### src/rtl/bk_pkg.sv
// Shared types and sizing helpers for the nibble-serial Brent-Kung adder.
package bk_pkg;

  localparam int NIBBLE = 4;

  typedef enum logic [1:0] {
    IDLE = 2'd0,
    RUN  = 2'd1,
    DONE = 2'd2
  } state_t;

  // Number of nibble steps needed for a WIDTH-bit operand.
  function automatic int nibble_count(input int width);
    return width / NIBBLE;
  endfunction

  // Width of the nibble index register, never less than one bit.
  function automatic int index_width(input int width);
    int n;
    n = width / NIBBLE;
    return (n > 1) ? $clog2(n) : 1;
  endfunction

endpackage

### src/rtl/brent_kung_cin.sv
// 4-bit Brent-Kung prefix adder with carry-in, used as the nibble datapath.
module brent_kung_cin (
  input  logic [3:0] a,
  input  logic [3:0] b,
  input  logic       cin,
  output logic [3:0] sum,
  output logic       cout
);

  logic [3:0] g;
  logic [3:0] p;
  logic       g0c;
  logic       g10;
  logic       g32;
  logic       p32;
  logic       g20;
  logic       g30;

  // Bit generate/propagate, with the carry-in folded into bit 0's generate.
  always_comb begin
    g   = a & b;
    p   = a ^ b;
    g0c = g[0] | (p[0] & cin);
  end

  // Up-sweep of the prefix tree, then the single down-sweep node for bit 2.
  always_comb begin
    g10 = g[1] | (p[1] & g0c);
    g32 = g[3] | (p[3] & g[2]);
    p32 = p[3] & p[2];
    g30 = g32 | (p32 & g10);
    g20 = g[2] | (p[2] & g10);
  end

  // Sum bits from propagates and the prefix carries.
  always_comb begin
    sum  = p ^ {g20, g10, g0c, cin};
    cout = g30;
  end

endmodule

### src/rtl/bk_serial_add_seq.sv
// Nibble-serial WIDTH-bit adder built around one brent_kung_cin instance.
// Optional subtraction (A - B) is compiled in when BK_SEQ_SUB_EN is defined.
module bk_serial_add_seq
  import bk_pkg::*;
#(
  parameter int WIDTH = 16
) (
  input  logic             clk,
  input  logic             rst,
  input  logic             in_valid,
  output logic             in_ready,
  input  logic [WIDTH-1:0] in_a,
  input  logic [WIDTH-1:0] in_b,
  input  logic             in_cin,
  input  logic             in_sub,
  output logic             out_valid,
  input  logic             out_ready,
  output logic [WIDTH-1:0] out_sum,
  output logic             out_cout
);

  localparam int N    = nibble_count(WIDTH);
  localparam int IDXW = index_width(WIDTH);
  localparam logic [IDXW-1:0] LAST_IDX = IDXW'(N - 1);

  state_t            state_q;
  state_t            state_d;
  logic [WIDTH-1:0]  a_q;
  logic [WIDTH-1:0]  b_q;
  logic [WIDTH-1:0]  sum_q;
  logic              carry_q;
  logic              cout_q;
  logic [IDXW-1:0]   idx_q;
  logic [IDXW+1:0]   nib_base;
  logic              accept;
  logic              last;
  logic [WIDTH-1:0]  b_load;
  logic              carry_load;
  logic [NIBBLE-1:0] nib_a;
  logic [NIBBLE-1:0] nib_b;
  logic [NIBBLE-1:0] nib_sum;
  logic              nib_cout;

  assign in_ready  = (state_q == IDLE) && !rst;
  assign accept    = in_valid && in_ready;
  assign last      = (idx_q == LAST_IDX);
  assign nib_base  = {idx_q, 2'b00};
  assign out_valid = (state_q == DONE);
  assign out_sum   = sum_q;
  assign out_cout  = cout_q;

`ifdef BK_SEQ_SUB_EN
  // Subtraction stores ~B and forces the carry-in so the adder computes A + ~B + 1.
  always_comb begin
    b_load     = in_sub ? ~in_b : in_b;
    carry_load = in_sub ? 1'b1 : in_cin;
  end
`else
  logic unused_sub;
  assign unused_sub = in_sub;

  // Plain addition only; the subtract request has no effect in this build.
  always_comb begin
    b_load     = in_b;
    carry_load = in_cin;
  end
`endif

  // Select the operand nibbles for the current step.
  always_comb begin
    nib_a = a_q[nib_base +: NIBBLE];
    nib_b = b_q[nib_base +: NIBBLE];
  end

  brent_kung_cin u_adder (
    .a    (nib_a),
    .b    (nib_b),
    .cin  (carry_q),
    .sum  (nib_sum),
    .cout (nib_cout)
  );

  // State register.
  always_ff @(posedge clk) begin
    if (rst) state_q <= IDLE;
    else     state_q <= state_d;
  end

  // Next-state logic: accept, step through N nibbles, then hold the result.
  always_comb begin
    state_d = state_q;
    case (state_q)
      IDLE:    if (accept)    state_d = RUN;
      RUN:     if (last)      state_d = DONE;
      DONE:    if (out_ready) state_d = IDLE;
      default:                state_d = IDLE;
    endcase
  end

  // Operand latch, per-nibble sum write-back and carry chaining.
  always_ff @(posedge clk) begin
    if (rst) begin
      a_q     <= '0;
      b_q     <= '0;
      sum_q   <= '0;
      carry_q <= 1'b0;
      cout_q  <= 1'b0;
      idx_q   <= '0;
    end else begin
      case (state_q)
        IDLE: begin
          if (accept) begin
            a_q     <= in_a;
            b_q     <= b_load;
            carry_q <= carry_load;
            sum_q   <= '0;
            cout_q  <= 1'b0;
            idx_q   <= '0;
          end
        end
        RUN: begin
          sum_q[nib_base +: NIBBLE] <= nib_sum;
          carry_q                   <= nib_cout;
          if (last) begin
            cout_q <= nib_cout;
            idx_q  <= '0;
          end else begin
            idx_q <= idx_q + IDXW'(1);
          end
        end
        default: ;
      endcase
    end
  end

endmodule

### config.mk
export PLATFORM = asap7
export DESIGN_NAME = bk_serial_add_seq
export DESIGN_NICKNAME = d
export VERILOG_FILES = /design/src/rtl/bk_pkg.sv /design/src/rtl/brent_kung_cin.sv /design/src/rtl/bk_serial_add_seq.sv
export SDC_FILE = /design/constraint.sdc
export NUM_CORES = 1
export LEC_CHECK = 0
export ABC_AREA = 1
export BUFFER_PORTS_ARGS = -buffer_cell BUFx2_ASAP7_75t_R
export CORE_MARGIN = 1
export CORE_UTILIZATION = 57
export CORNER = BC
export CTS_CLUSTER_SIZE = 40
export DETAILED_ROUTE_END_ITERATION = 8
export PLACE_DENSITY = 0.83
export SLEW_MARGIN = 15
export SYNTH_ARGS = -nofsm -noshare
export SYNTH_HDL_FRONTEND = slang
export SYNTH_HIERARCHICAL = 1
export SYNTH_MINIMUM_KEEP_SIZE = 0
export SYNTH_SLANG_ARGS = --single-unit
### constraint.sdc
# times in ps, capacitances in fF
create_clock -name clk -period 400 [get_ports clk]
set_input_delay 20 -clock clk [delete_from_list [all_inputs] [get_ports clk]]
set_output_delay 20 -clock clk [all_outputs]
set_load 3 [all_outputs]
==> metrics, run 1 <==
outcome=finished, final reports clean; global routing M4 resource utilization=3.05%; global-route wire length before repair=1.12 mm; Mapped Nets=361; clk buf depth=2; count of cell types in the netlist=27; Critical Path AT=351 ps; Slew @ Worst Pin=165 ps; cell with the most instances after synthesis=INVx1; DP Worst Slack=85.6 ps; site row count=31; relative slew slack=48.4%; Critical Path Start=idx_q[0]$_SDFFE_PP0P_; achievable frequency=3110 MHz; global route total overflow=0; busiest grt layer=M3; Routed wire per std cell=1.43 µm; internal power=0.279 mW; Final min period=321 ps; gr usage total=7.80%; Fin Setup TNS=0 ps; CTS sink count=54; # setup viols final=0; switching share of power=30.6%; CP top delay family=adder cells; Static Leak=26.9 nW; fin util=68.6%; Die Y=10.5 µm; area leader, netlist=DFFHQNx1; Slew Limit Fails=0; Sequential Power Share=56.0%; # H-tree levels=2; share of layout cells above drive strength 1=29.1%; Worst-Skew Late Latency=42 ps; register bit total from synthesis=54; Ys Warns=33; final non-filler cell area=48.7 µm²; Reg-to-Reg Start=idx_q[0]$_SDFFE_PP0P_; M3 usage=17.0%; Clk network pwr share=20.8%; Synth top area share=38.0%; fillers=386; Hold Path End=b_q[3]$_SDFFE_PP0P_; clk root buf=BUFx2; Synth top cells by count=55 x INVx1, 54 x DFFHQNx1, 54 x OAI21x1, 51 x AOI21x1, 21 x NAND2x1; largest net degree at the start of global routing=37; Critical Path RT=430 ps; reg2reg path depth=11; max cap viols=0; Final ANT Viol Nets=0; vias in the first global route=2728; Inst Count DP=421; final wirelength=668 µm; Pwr per Cell Area=8270 nW/µm²; Worst Hold Depth=4; Synth area leaders=DFFHQNx1 38%, OAI21x1 15%, AOI21x1 14%; DR vias=2835; M3 wire len=348 µm; Initial DRC Count=51; dpl hpwl=493 µm; VDD IR max=2.16 mV; Setup Skew=4.18 ps; Setup WS post-layout=78.9 ps; power share of the combinational group=23.2%; period utilization=80.3%; port bufs=55; synthesized area=41.4 µm²; core area=71.0 µm²; Layout area overhead=17.6%; IO Count=57; net switching power=0.123 mW; CP max stage delay=57 ps; width of the die=10.5 µm; ANT cells=0; Non-Filler Instances=467; Cell Chain, Critical Path=INVx3, NOR2x1, AO22x1, AO21x1, FAx1, INVx1, FAx1, FAx1, AND3x1, NAND2x1, AOI21x1; Critical Path Source Type=flip-flop; # DRC=0; TritonCTS clock tree=built; Mapped Cells=320; Placed Area=45.4 µm²; total CTS buffers=5; most used cell, CP=FAx1; TritonRoute pass-1 iters=4; worst path bufs/invs=2; WHS=1.50 ps; CP Capture Type=flip-flop; M2 Wirelength=245 µm; crit path max fanout=17; vias per cell=6.07; critical path's slowest cell=DFFHQNx1; total power=0.403 mW; DR WL M4=48 µm; unrepaired setup endpoints after global routing=no; Worst R2R End=out_sum[10]$_SDFFE_PP0P_; die area=111 µm²; Syn Area/Cell=0.129 µm²; sequential area share after synthesis=38.0%; Setup CP Type=flip-flop to flip-flop; Worst-path clk slew=33 ps; fin nets=446; Top FF cell, synth=DFFHQNx1; asr flop ratio synth=0%; HP Start=in_b[3]; M2 usage=15.4%; reg-to-reg slack, setup=79 ps; Hold Crit Class=primary input to flip-flop; Final Hold Fails=0; Initial Util=58.4%; Placer Congestion=0.520
## layout make-up
class	instances	area [µm²]	area share, %
well taps	62	1.81	3.71
clock buffers	7	0.510	1.05
flip-flops and latches	54	15.7	32.3
inverters	58	2.64	5.42
multi-input cells	187	20.7	42.4
repair buffers	99	7.35	15.1
## worst max-delay path by stage
| stage | endpoint | slack [ps] | cells past startpoint |
|---|---|---|---|
| after floorplan | out_sum[7]$_SDFFE_PP0P_ | 98 | 13 |
| after CTS | out_sum[10]$_SDFFE_PP0P_ | 80 | 11 |
| after global placement | out_sum[7]$_SDFFE_PP0P_ | 88 | 12 |
| after detailed placement | out_sum[7]$_SDFFE_PP0P_ | 86 | 12 |
| final | out_sum[10]$_SDFFE_PP0P_ | 79 | 11 |
| after global routing | out_sum[10]$_SDFFE_PP0P_ | 68 | 11 |
## power groups by stage
| stage | clock, mW | combinational, mW | sequential (mW) |
|---|---|---|---|
| finish | 0.0836 | 0.0935 | 0.226 |
| detailed placement | 0 | 0.0853 | 0.234 |
| floorplan | 0 | 0.0746 | 0.232 |
| CTS | 0.0842 | 0.0922 | 0.226 |
| global placement | 0 | 0.0843 | 0.234 |
| global route | 0.0892 | 0.0981 | 0.227 |
## routing by layer
layer / vias to the layer above / part of all wire (%)
M1: 1192 / -
M2: 1489 / 37
M3: 120 / 52
M4: 34 / 7.2
M5: 0 / 3.7
M6: 0 / 0
M7: - / 0
## flip-flops by register name (all words and copies together), names as in the netlist
signal    flops
state_q       2
b_q          16
carry_q       1
out_cout      1
a_q          16
idx_q         2
out_sum      16
## cell usage in the layout (no fill, tap or decap)
master,count
AND4x1,1
XOR2x1,2
INVx3,1
INVx2,1
OA21x2,3
AND3x1,4
AND2x2,3
BUFx2,101
OAI21x1,54
DFFHQNx1,54
BUFx6f,1
OR2x2,1
NOR2x1,17
AND3x4,1
AO32x1,1
INVx5,1
INVx1,55
NAND2x2,1
BUFx3,4
AOI21x1,51
AO21x1,14
AO22x1,9
NAND2x1,21
FAx1,3
OAI22x1,1
## cell families after synthesis
logic type / share of synthesized area (%)
buffers and inverters: 12.1
adder cells (fa/ha/maj): 1.48
flip-flops: 38.0
AND/OR/NAND/NOR: 10.8
AO/OA/AOI/OAI: 36.7
XOR/XNOR: 0.845
## timing repair
action / CTS / global route
hold buffers: 33 / 6
resized for setup: 0 / 0
setup buffers: 0 / 0
setup endpoints to repair: 0 / 0
hold endpoints to repair: 33 / 6
## worst register-to-register path, stage delays in order (launching register included)
cell and delay [ps]:
DFFHQNx1 57, INVx3 28, NOR2x1 27, AO22x1 26, AO21x1 20, FAx1 18
INVx1 12, FAx1 26, FAx1 41, AND3x1 33, NAND2x1 12, AOI21x1 9
Note: power is estimated with default switching activity, not from simulation.
==> inputs of run 2 (changes only) <==
CORE_UTILIZATION = 51   (was 57)
PLACE_DENSITY = 0.79   (was 0.83)
clock period = 283 ps   (was 400 ps; I/O delays follow)
==> metrics, run 2 (same netlist as run 1, synthesis figures left out) <==
width of the die=11.0 µm (was 10.5 µm); max cap viols=0 (unchanged); Setup Skew=3.65 ps (was 4.18 ps); clk root buf=BUFx2 (unchanged); final non-filler cell area=52.4 µm² (was 48.7 µm²); IO Count=57 (unchanged); vias per cell=5.75 (was 6.07); Critical Path AT=312 ps (was 351 ps); TritonRoute pass-1 iters=2 (was 4); CP Capture Type=flip-flop (unchanged); Fin Setup TNS=0 ps (unchanged); outcome=finished, final reports clean (unchanged); DR vias=2930 (was 2835); reg-to-reg slack, setup=0.9 ps (was 79 ps); # setup viols final=0 (unchanged); Final ANT Viol Nets=0 (unchanged); Inst Count DP=434 (was 421); unrepaired setup endpoints after global routing=yes (was no); Placed Area=46.4 µm² (was 45.4 µm²); Cell Chain, Critical Path=INVx5, NOR2x2, AO22x1, AO21x2, FAx1, INVx1, FAx1, FAx1, AND3x2, NAND2x1, AOI21x1 (was INVx3, NOR2x1, AO22x1, AO21x1, FAx1, INVx1, FAx1, FAx1, AND3x1, NAND2x1, AOI21x1); most used cell, CP=FAx1 (unchanged); core area=79.9 µm² (was 71.0 µm²); vias in the first global route=3057 (was 2728); Pwr per Cell Area=12000 nW/µm² (was 8270 nW/µm²); clk buf depth=2 (unchanged); fillers=389 (was 386); Static Leak=29.9 nW (was 26.9 nW); Critical Path RT=313 ps (was 430 ps); dpl hpwl=520 µm (was 493 µm); M3 wire len=367 µm (was 348 µm); Slew @ Worst Pin=83.1 ps (was 165 ps); fin nets=485 (was 446); commonest non-fill, non-tap cells in the layout=128 x BUFx2, 55 x INVx1, 54 x OAI21x1 (was 101 x BUFx2, 55 x INVx1, 54 x OAI21x1, 54 x DFFHQNx1, 51 x AOI21x1); Initial DRC Count=37 (was 51); Hold Crit Class=primary input to flip-flop (unchanged); share of layout cells above drive strength 1=36.7% (was 29.1%); port bufs=55 (unchanged); Setup CP Type=flip-flop to flip-flop (unchanged); final wirelength=690 µm (was 668 µm); die area=121 µm² (was 111 µm²); DR WL M4=50 µm (was 48 µm); CP max stage delay=58 ps (was 57 ps); global-route wire length before repair=1.25 mm (was 1.12 mm); crit path max fanout=7 (was 17); Routed wire per std cell=1.35 µm (was 1.43 µm); Final Hold Fails=0 (unchanged); WHS=6.55 ps (was 1.50 ps); gr usage total=7.72% (was 7.80%); achievable frequency=3540 MHz (was 3110 MHz); Worst-Skew Late Latency=42 ps (about the same); Die Y=11.0 µm (was 10.5 µm); ANT cells=0 (unchanged); Layout area overhead=26.5% (was 17.6%); Critical Path Source Type=flip-flop (unchanged); TritonCTS clock tree=built (unchanged); # H-tree levels=2 (unchanged); fin util=65.6% (was 68.6%); most common cell after layout, fill and taps aside=BUFx2 (unchanged); # DRC=0 (unchanged); site row count=33 (was 31); global route total overflow=0 (unchanged); relative slew slack=74.0% (was 48.4%); CTS sink count=54 (unchanged); VDD IR max=3.18 mV (was 2.16 mV); largest net degree at the start of global routing=40 (was 37); M2 Wirelength=249 µm (was 245 µm); Final min period=282 ps (was 321 ps); period utilization=99.7% (was 80.3%); critical path's slowest cell=DFFHQNx2 (was DFFHQNx1); Initial Util=51.9% (was 58.4%); Non-Filler Instances=510 (was 467); Placer Congestion=0.523 (was 0.520); total CTS buffers=5 (unchanged); Slew Limit Fails=0 (unchanged); Worst-path clk slew=33 ps (about the same)
==> run 2: what timing repair did <==
action	4_1_cts	5_1_grt
hold buffers	67	0
endpoints found under the setup margin	4	8
cloned	0	0
endpoints found under the hold margin	34	0
pin swaps	2	8
resized for setup	1	1
setup buffers	1	1
==> run 2: report_power, final <==
part,switching (mW),total [mW],leakage [nW],internal [mW]
logic,0.0801,0.145,20.4,0.0652
registers,0.0129,0.319,8.85,0.306
clock network,0.0893,0.165,0.718,0.0759
total,0.182,0.630,29.9,0.447
==> run 2: stage by stage <==
step	power (mW)	setup slack [ps]
after floorplan	0.434	-0.674
after global placement	0.453	2.90
after detailed placement	0.455	-0.601
after CTS	0.630	0.645
after global routing	0.647	-6.70
final	0.630	0.898
==> run 2: worst paths after layout <==
kind	start	end	depth (start not counted)
worst max-delay path	idx_q[0]$_SDFFE_PP0P_	out_sum[14]$_SDFFE_PP0P_	11
worst min-delay path	in_a[14]	a_q[14]$_SDFFE_PP0P_	5
worst max register to register	idx_q[0]$_SDFFE_PP0P_	out_sum[14]$_SDFFE_PP0P_	11
worst min register to register	a_q[11]$_SDFFE_PP0P_	a_q[11]$_SDFFE_PP0P_	1
==> run 2: layer usage <==
layer	global-route usage, %	vias to the layer above	share of wire (%)
M1	-	1270	-
M2	15.4	1526	36
M3	17.0	103	53
M4	2.91	31	7.2
M5	1.96	0	3.3
M6	0	0	0
M7	0	-	0
==> run 2: worst max-delay path, delay by kind of cell (launching register included) <==
family / cells / cell delay (ps)
buffers and inverters: 2 / 26
AND/OR/NAND/NOR: 3 / 52
flip-flops: 1 / 58
adder cells (fa/ha/maj): 3 / 82
AO/OA/AOI/OAI: 3 / 50
==> run 2: cell type report <==
cell class	count	area, µm²	area share (%)
clock buffer	7	0.875	1.67
tap	66	1.92	3.67
inverter	58	2.67	5.09
multi-input combinational	187	20.8	39.7
timing repair buffer	138	10.4	19.8
sequential	54	15.8	30.1
==> inputs of run 3 (changes only) <==
CTS_CLUSTER_DIAMETER = 40   (was not set)
RECOVER_POWER = 50   (was not set)
SETUP_SLACK_MARGIN = 20.0   (was not set)
==> metrics, run 3 (same netlist as run 1, synthesis figures left out) <==
Layout area overhead=27.8% (was 26.5%); die area=121 µm² (unchanged); total CTS buffers=5 (unchanged); # H-tree levels=2 (unchanged); ANT cells=0 (unchanged); Static Leak=30.4 nW (was 29.9 nW); site row count=33 (unchanged); Critical Path RT=313 ps (about the same); CP Capture Type=flip-flop (unchanged); achievable frequency=3540 MHz (about the same); gr usage total=7.88% (was 7.72%); global route total overflow=0 (unchanged); Sequential Area=15.8 µm² (about the same); clk buf depth=2 (unchanged); vias per cell=5.93 (was 5.75); Final min period=282 ps (about the same); port bufs=55 (unchanged); area of the multi-input gates=21.1 µm² (was 20.8 µm²); core area=79.9 µm² (unchanged); Hold Crit Class=primary input to flip-flop (unchanged); fillers=421 (was 389); VDD IR max=2.76 mV (was 3.18 mV); Routed wire per std cell=1.44 µm (was 1.35 µm); largest net degree at the start of global routing=37 (was 40); Setup Skew=4.21 ps (was 3.65 ps); # setup viols final=0 (unchanged); outcome=finished, final reports clean (unchanged); max cap viols=0 (unchanged); Die Y=11.0 µm (unchanged); M3 usage=17.2% (was 17.0%); fin nets=489 (was 485); Worst Hold Depth=5 (unchanged); dpl hpwl=528 µm (was 520 µm); DR vias=3050 (was 2930); TritonCTS clock tree=built (unchanged); crit path max fanout=6 (was 7); TritonRoute pass-1 iters=4 (was 2); relative slew slack=56.2% (was 74.0%); M2 usage=15.8% (was 15.4%); most common cell after layout, fill and taps aside=BUFx2 (unchanged); busiest grt layer=M3 (unchanged); Worst-path clk slew=34 ps (was 33 ps); final wirelength=739 µm (was 690 µm); reg2reg path depth=11 (unchanged); share of layout cells above drive strength 1=38.2% (was 36.7%); unrepaired setup endpoints after global routing=yes (unchanged); Final Hold Fails=0 (unchanged); # DRC=0 (unchanged); Slew Limit Fails=0 (unchanged); global-route wire length before repair=1.27 mm (was 1.25 mm); WHS=5.85 ps (was 6.55 ps); commonest non-fill, non-tap cells in the layout=131 x BUFx2, 55 x INVx1, 54 x OAI21x1 (was 128 x BUFx2, 55 x INVx1, 54 x OAI21x1); vias in the first global route=3043 (was 3057); Fin Setup TNS=0 ps (unchanged); Setup CP Type=flip-flop to flip-flop (unchanged); Final ANT Viol Nets=0 (unchanged); global routing M4 resource utilization=2.91% (unchanged); Non-Filler Instances=514 (was 510); Initial Util=51.9% (unchanged); Placer Congestion=0.537 (was 0.523); Critical Path AT=312 ps (about the same); Pwr per Cell Area=11900 nW/µm² (was 12000 nW/µm²); CTS sink count=54 (unchanged); Inst Count DP=436 (was 434); total power=0.631 mW (was 0.630 mW); Slew @ Worst Pin=140 ps (was 83.1 ps); period utilization=99.8% (was 99.7%); Worst-Skew Late Latency=43 ps (was 42 ps); clk root buf=BUFx2 (unchanged); Initial DRC Count=35 (was 37); IO Count=57 (unchanged); Critical Path Source Type=flip-flop (unchanged); width of the die=11.0 µm (unchanged)
==> run 3: timing repair <==
item,in CTS,in global routing
hold endpoints to repair,34,0
setup endpoints to repair,14,13
gates resized for setup,1,6
pin swaps,3,9
setup buffers,2,2
hold buffers,67,0
==> run 3: through the flow <==
| step | util, % | setup WS, ps | area (µm²) |
|---|---|---|---|
| after floorplan | - | -0.674 | 42.0 |
| after global placement | 58.8 | 3.36 | 47.0 |
| after detailed placement | 58.8 | -2.89 | 47.0 |
| after CTS | 66.2 | -0.684 | 52.9 |
| after global routing | 66.3 | -7.55 | 52.9 |
| final | 66.3 | 0.585 | 52.9 |
==> run 3: area by class of cell <==
type                       count  area share (%)
clock buffer                   7            1.57
multi-input combinational    187            39.9
inverter                      58            5.04
tap                           66            3.64
timing repair buffer         142            20.1
sequential                    54            29.8
==> run 3: worst max-delay path, cell delays in order (launching register included) <==
cell	delay (ps)
DFFHQNx2	58
INVx5	13
NOR2x2	11
AO22x1	20
AO21x1	20
FAx1	18
INVx1	12
FAx1	30
FAx1	38
AND3x2	31
NAND2x1	10
AOI21x1	8
==> run 3: final timing paths <==
path | start | endpoint | slack (ps)
worst max-delay path | idx_q[0]$_SDFFE_PP0P_ | out_sum[14]$_SDFFE_PP0P_ | 0.6
worst min-delay path | in_b[9] | b_q[9]$_SDFFE_PP0P_ | 6
worst max register to register | idx_q[0]$_SDFFE_PP0P_ | out_sum[14]$_SDFFE_PP0P_ | 0.6
worst min register to register | a_q[9]$_SDFFE_PP0P_ | a_q[9]$_SDFFE_PP0P_ | 38
==> run 3: per-layer routing <==
metal | part of all wire (%) | wire length [µm]
M3 | 52 | 387
M7 | 0 | 0
M2 | 36 | 268
M6 | 0 | 0
M5 | 3.4 | 25
M4 | 8.0 | 59
==> run 3: where the power goes <==
group / leakage [nW] / internal, mW / switching, mW / total, mW
registers: 8.90 / 0.306 / 0.0129 / 0.319
logic: 20.8 / 0.0685 / 0.0826 / 0.151
clock network: 0.674 / 0.0724 / 0.0876 / 0.160
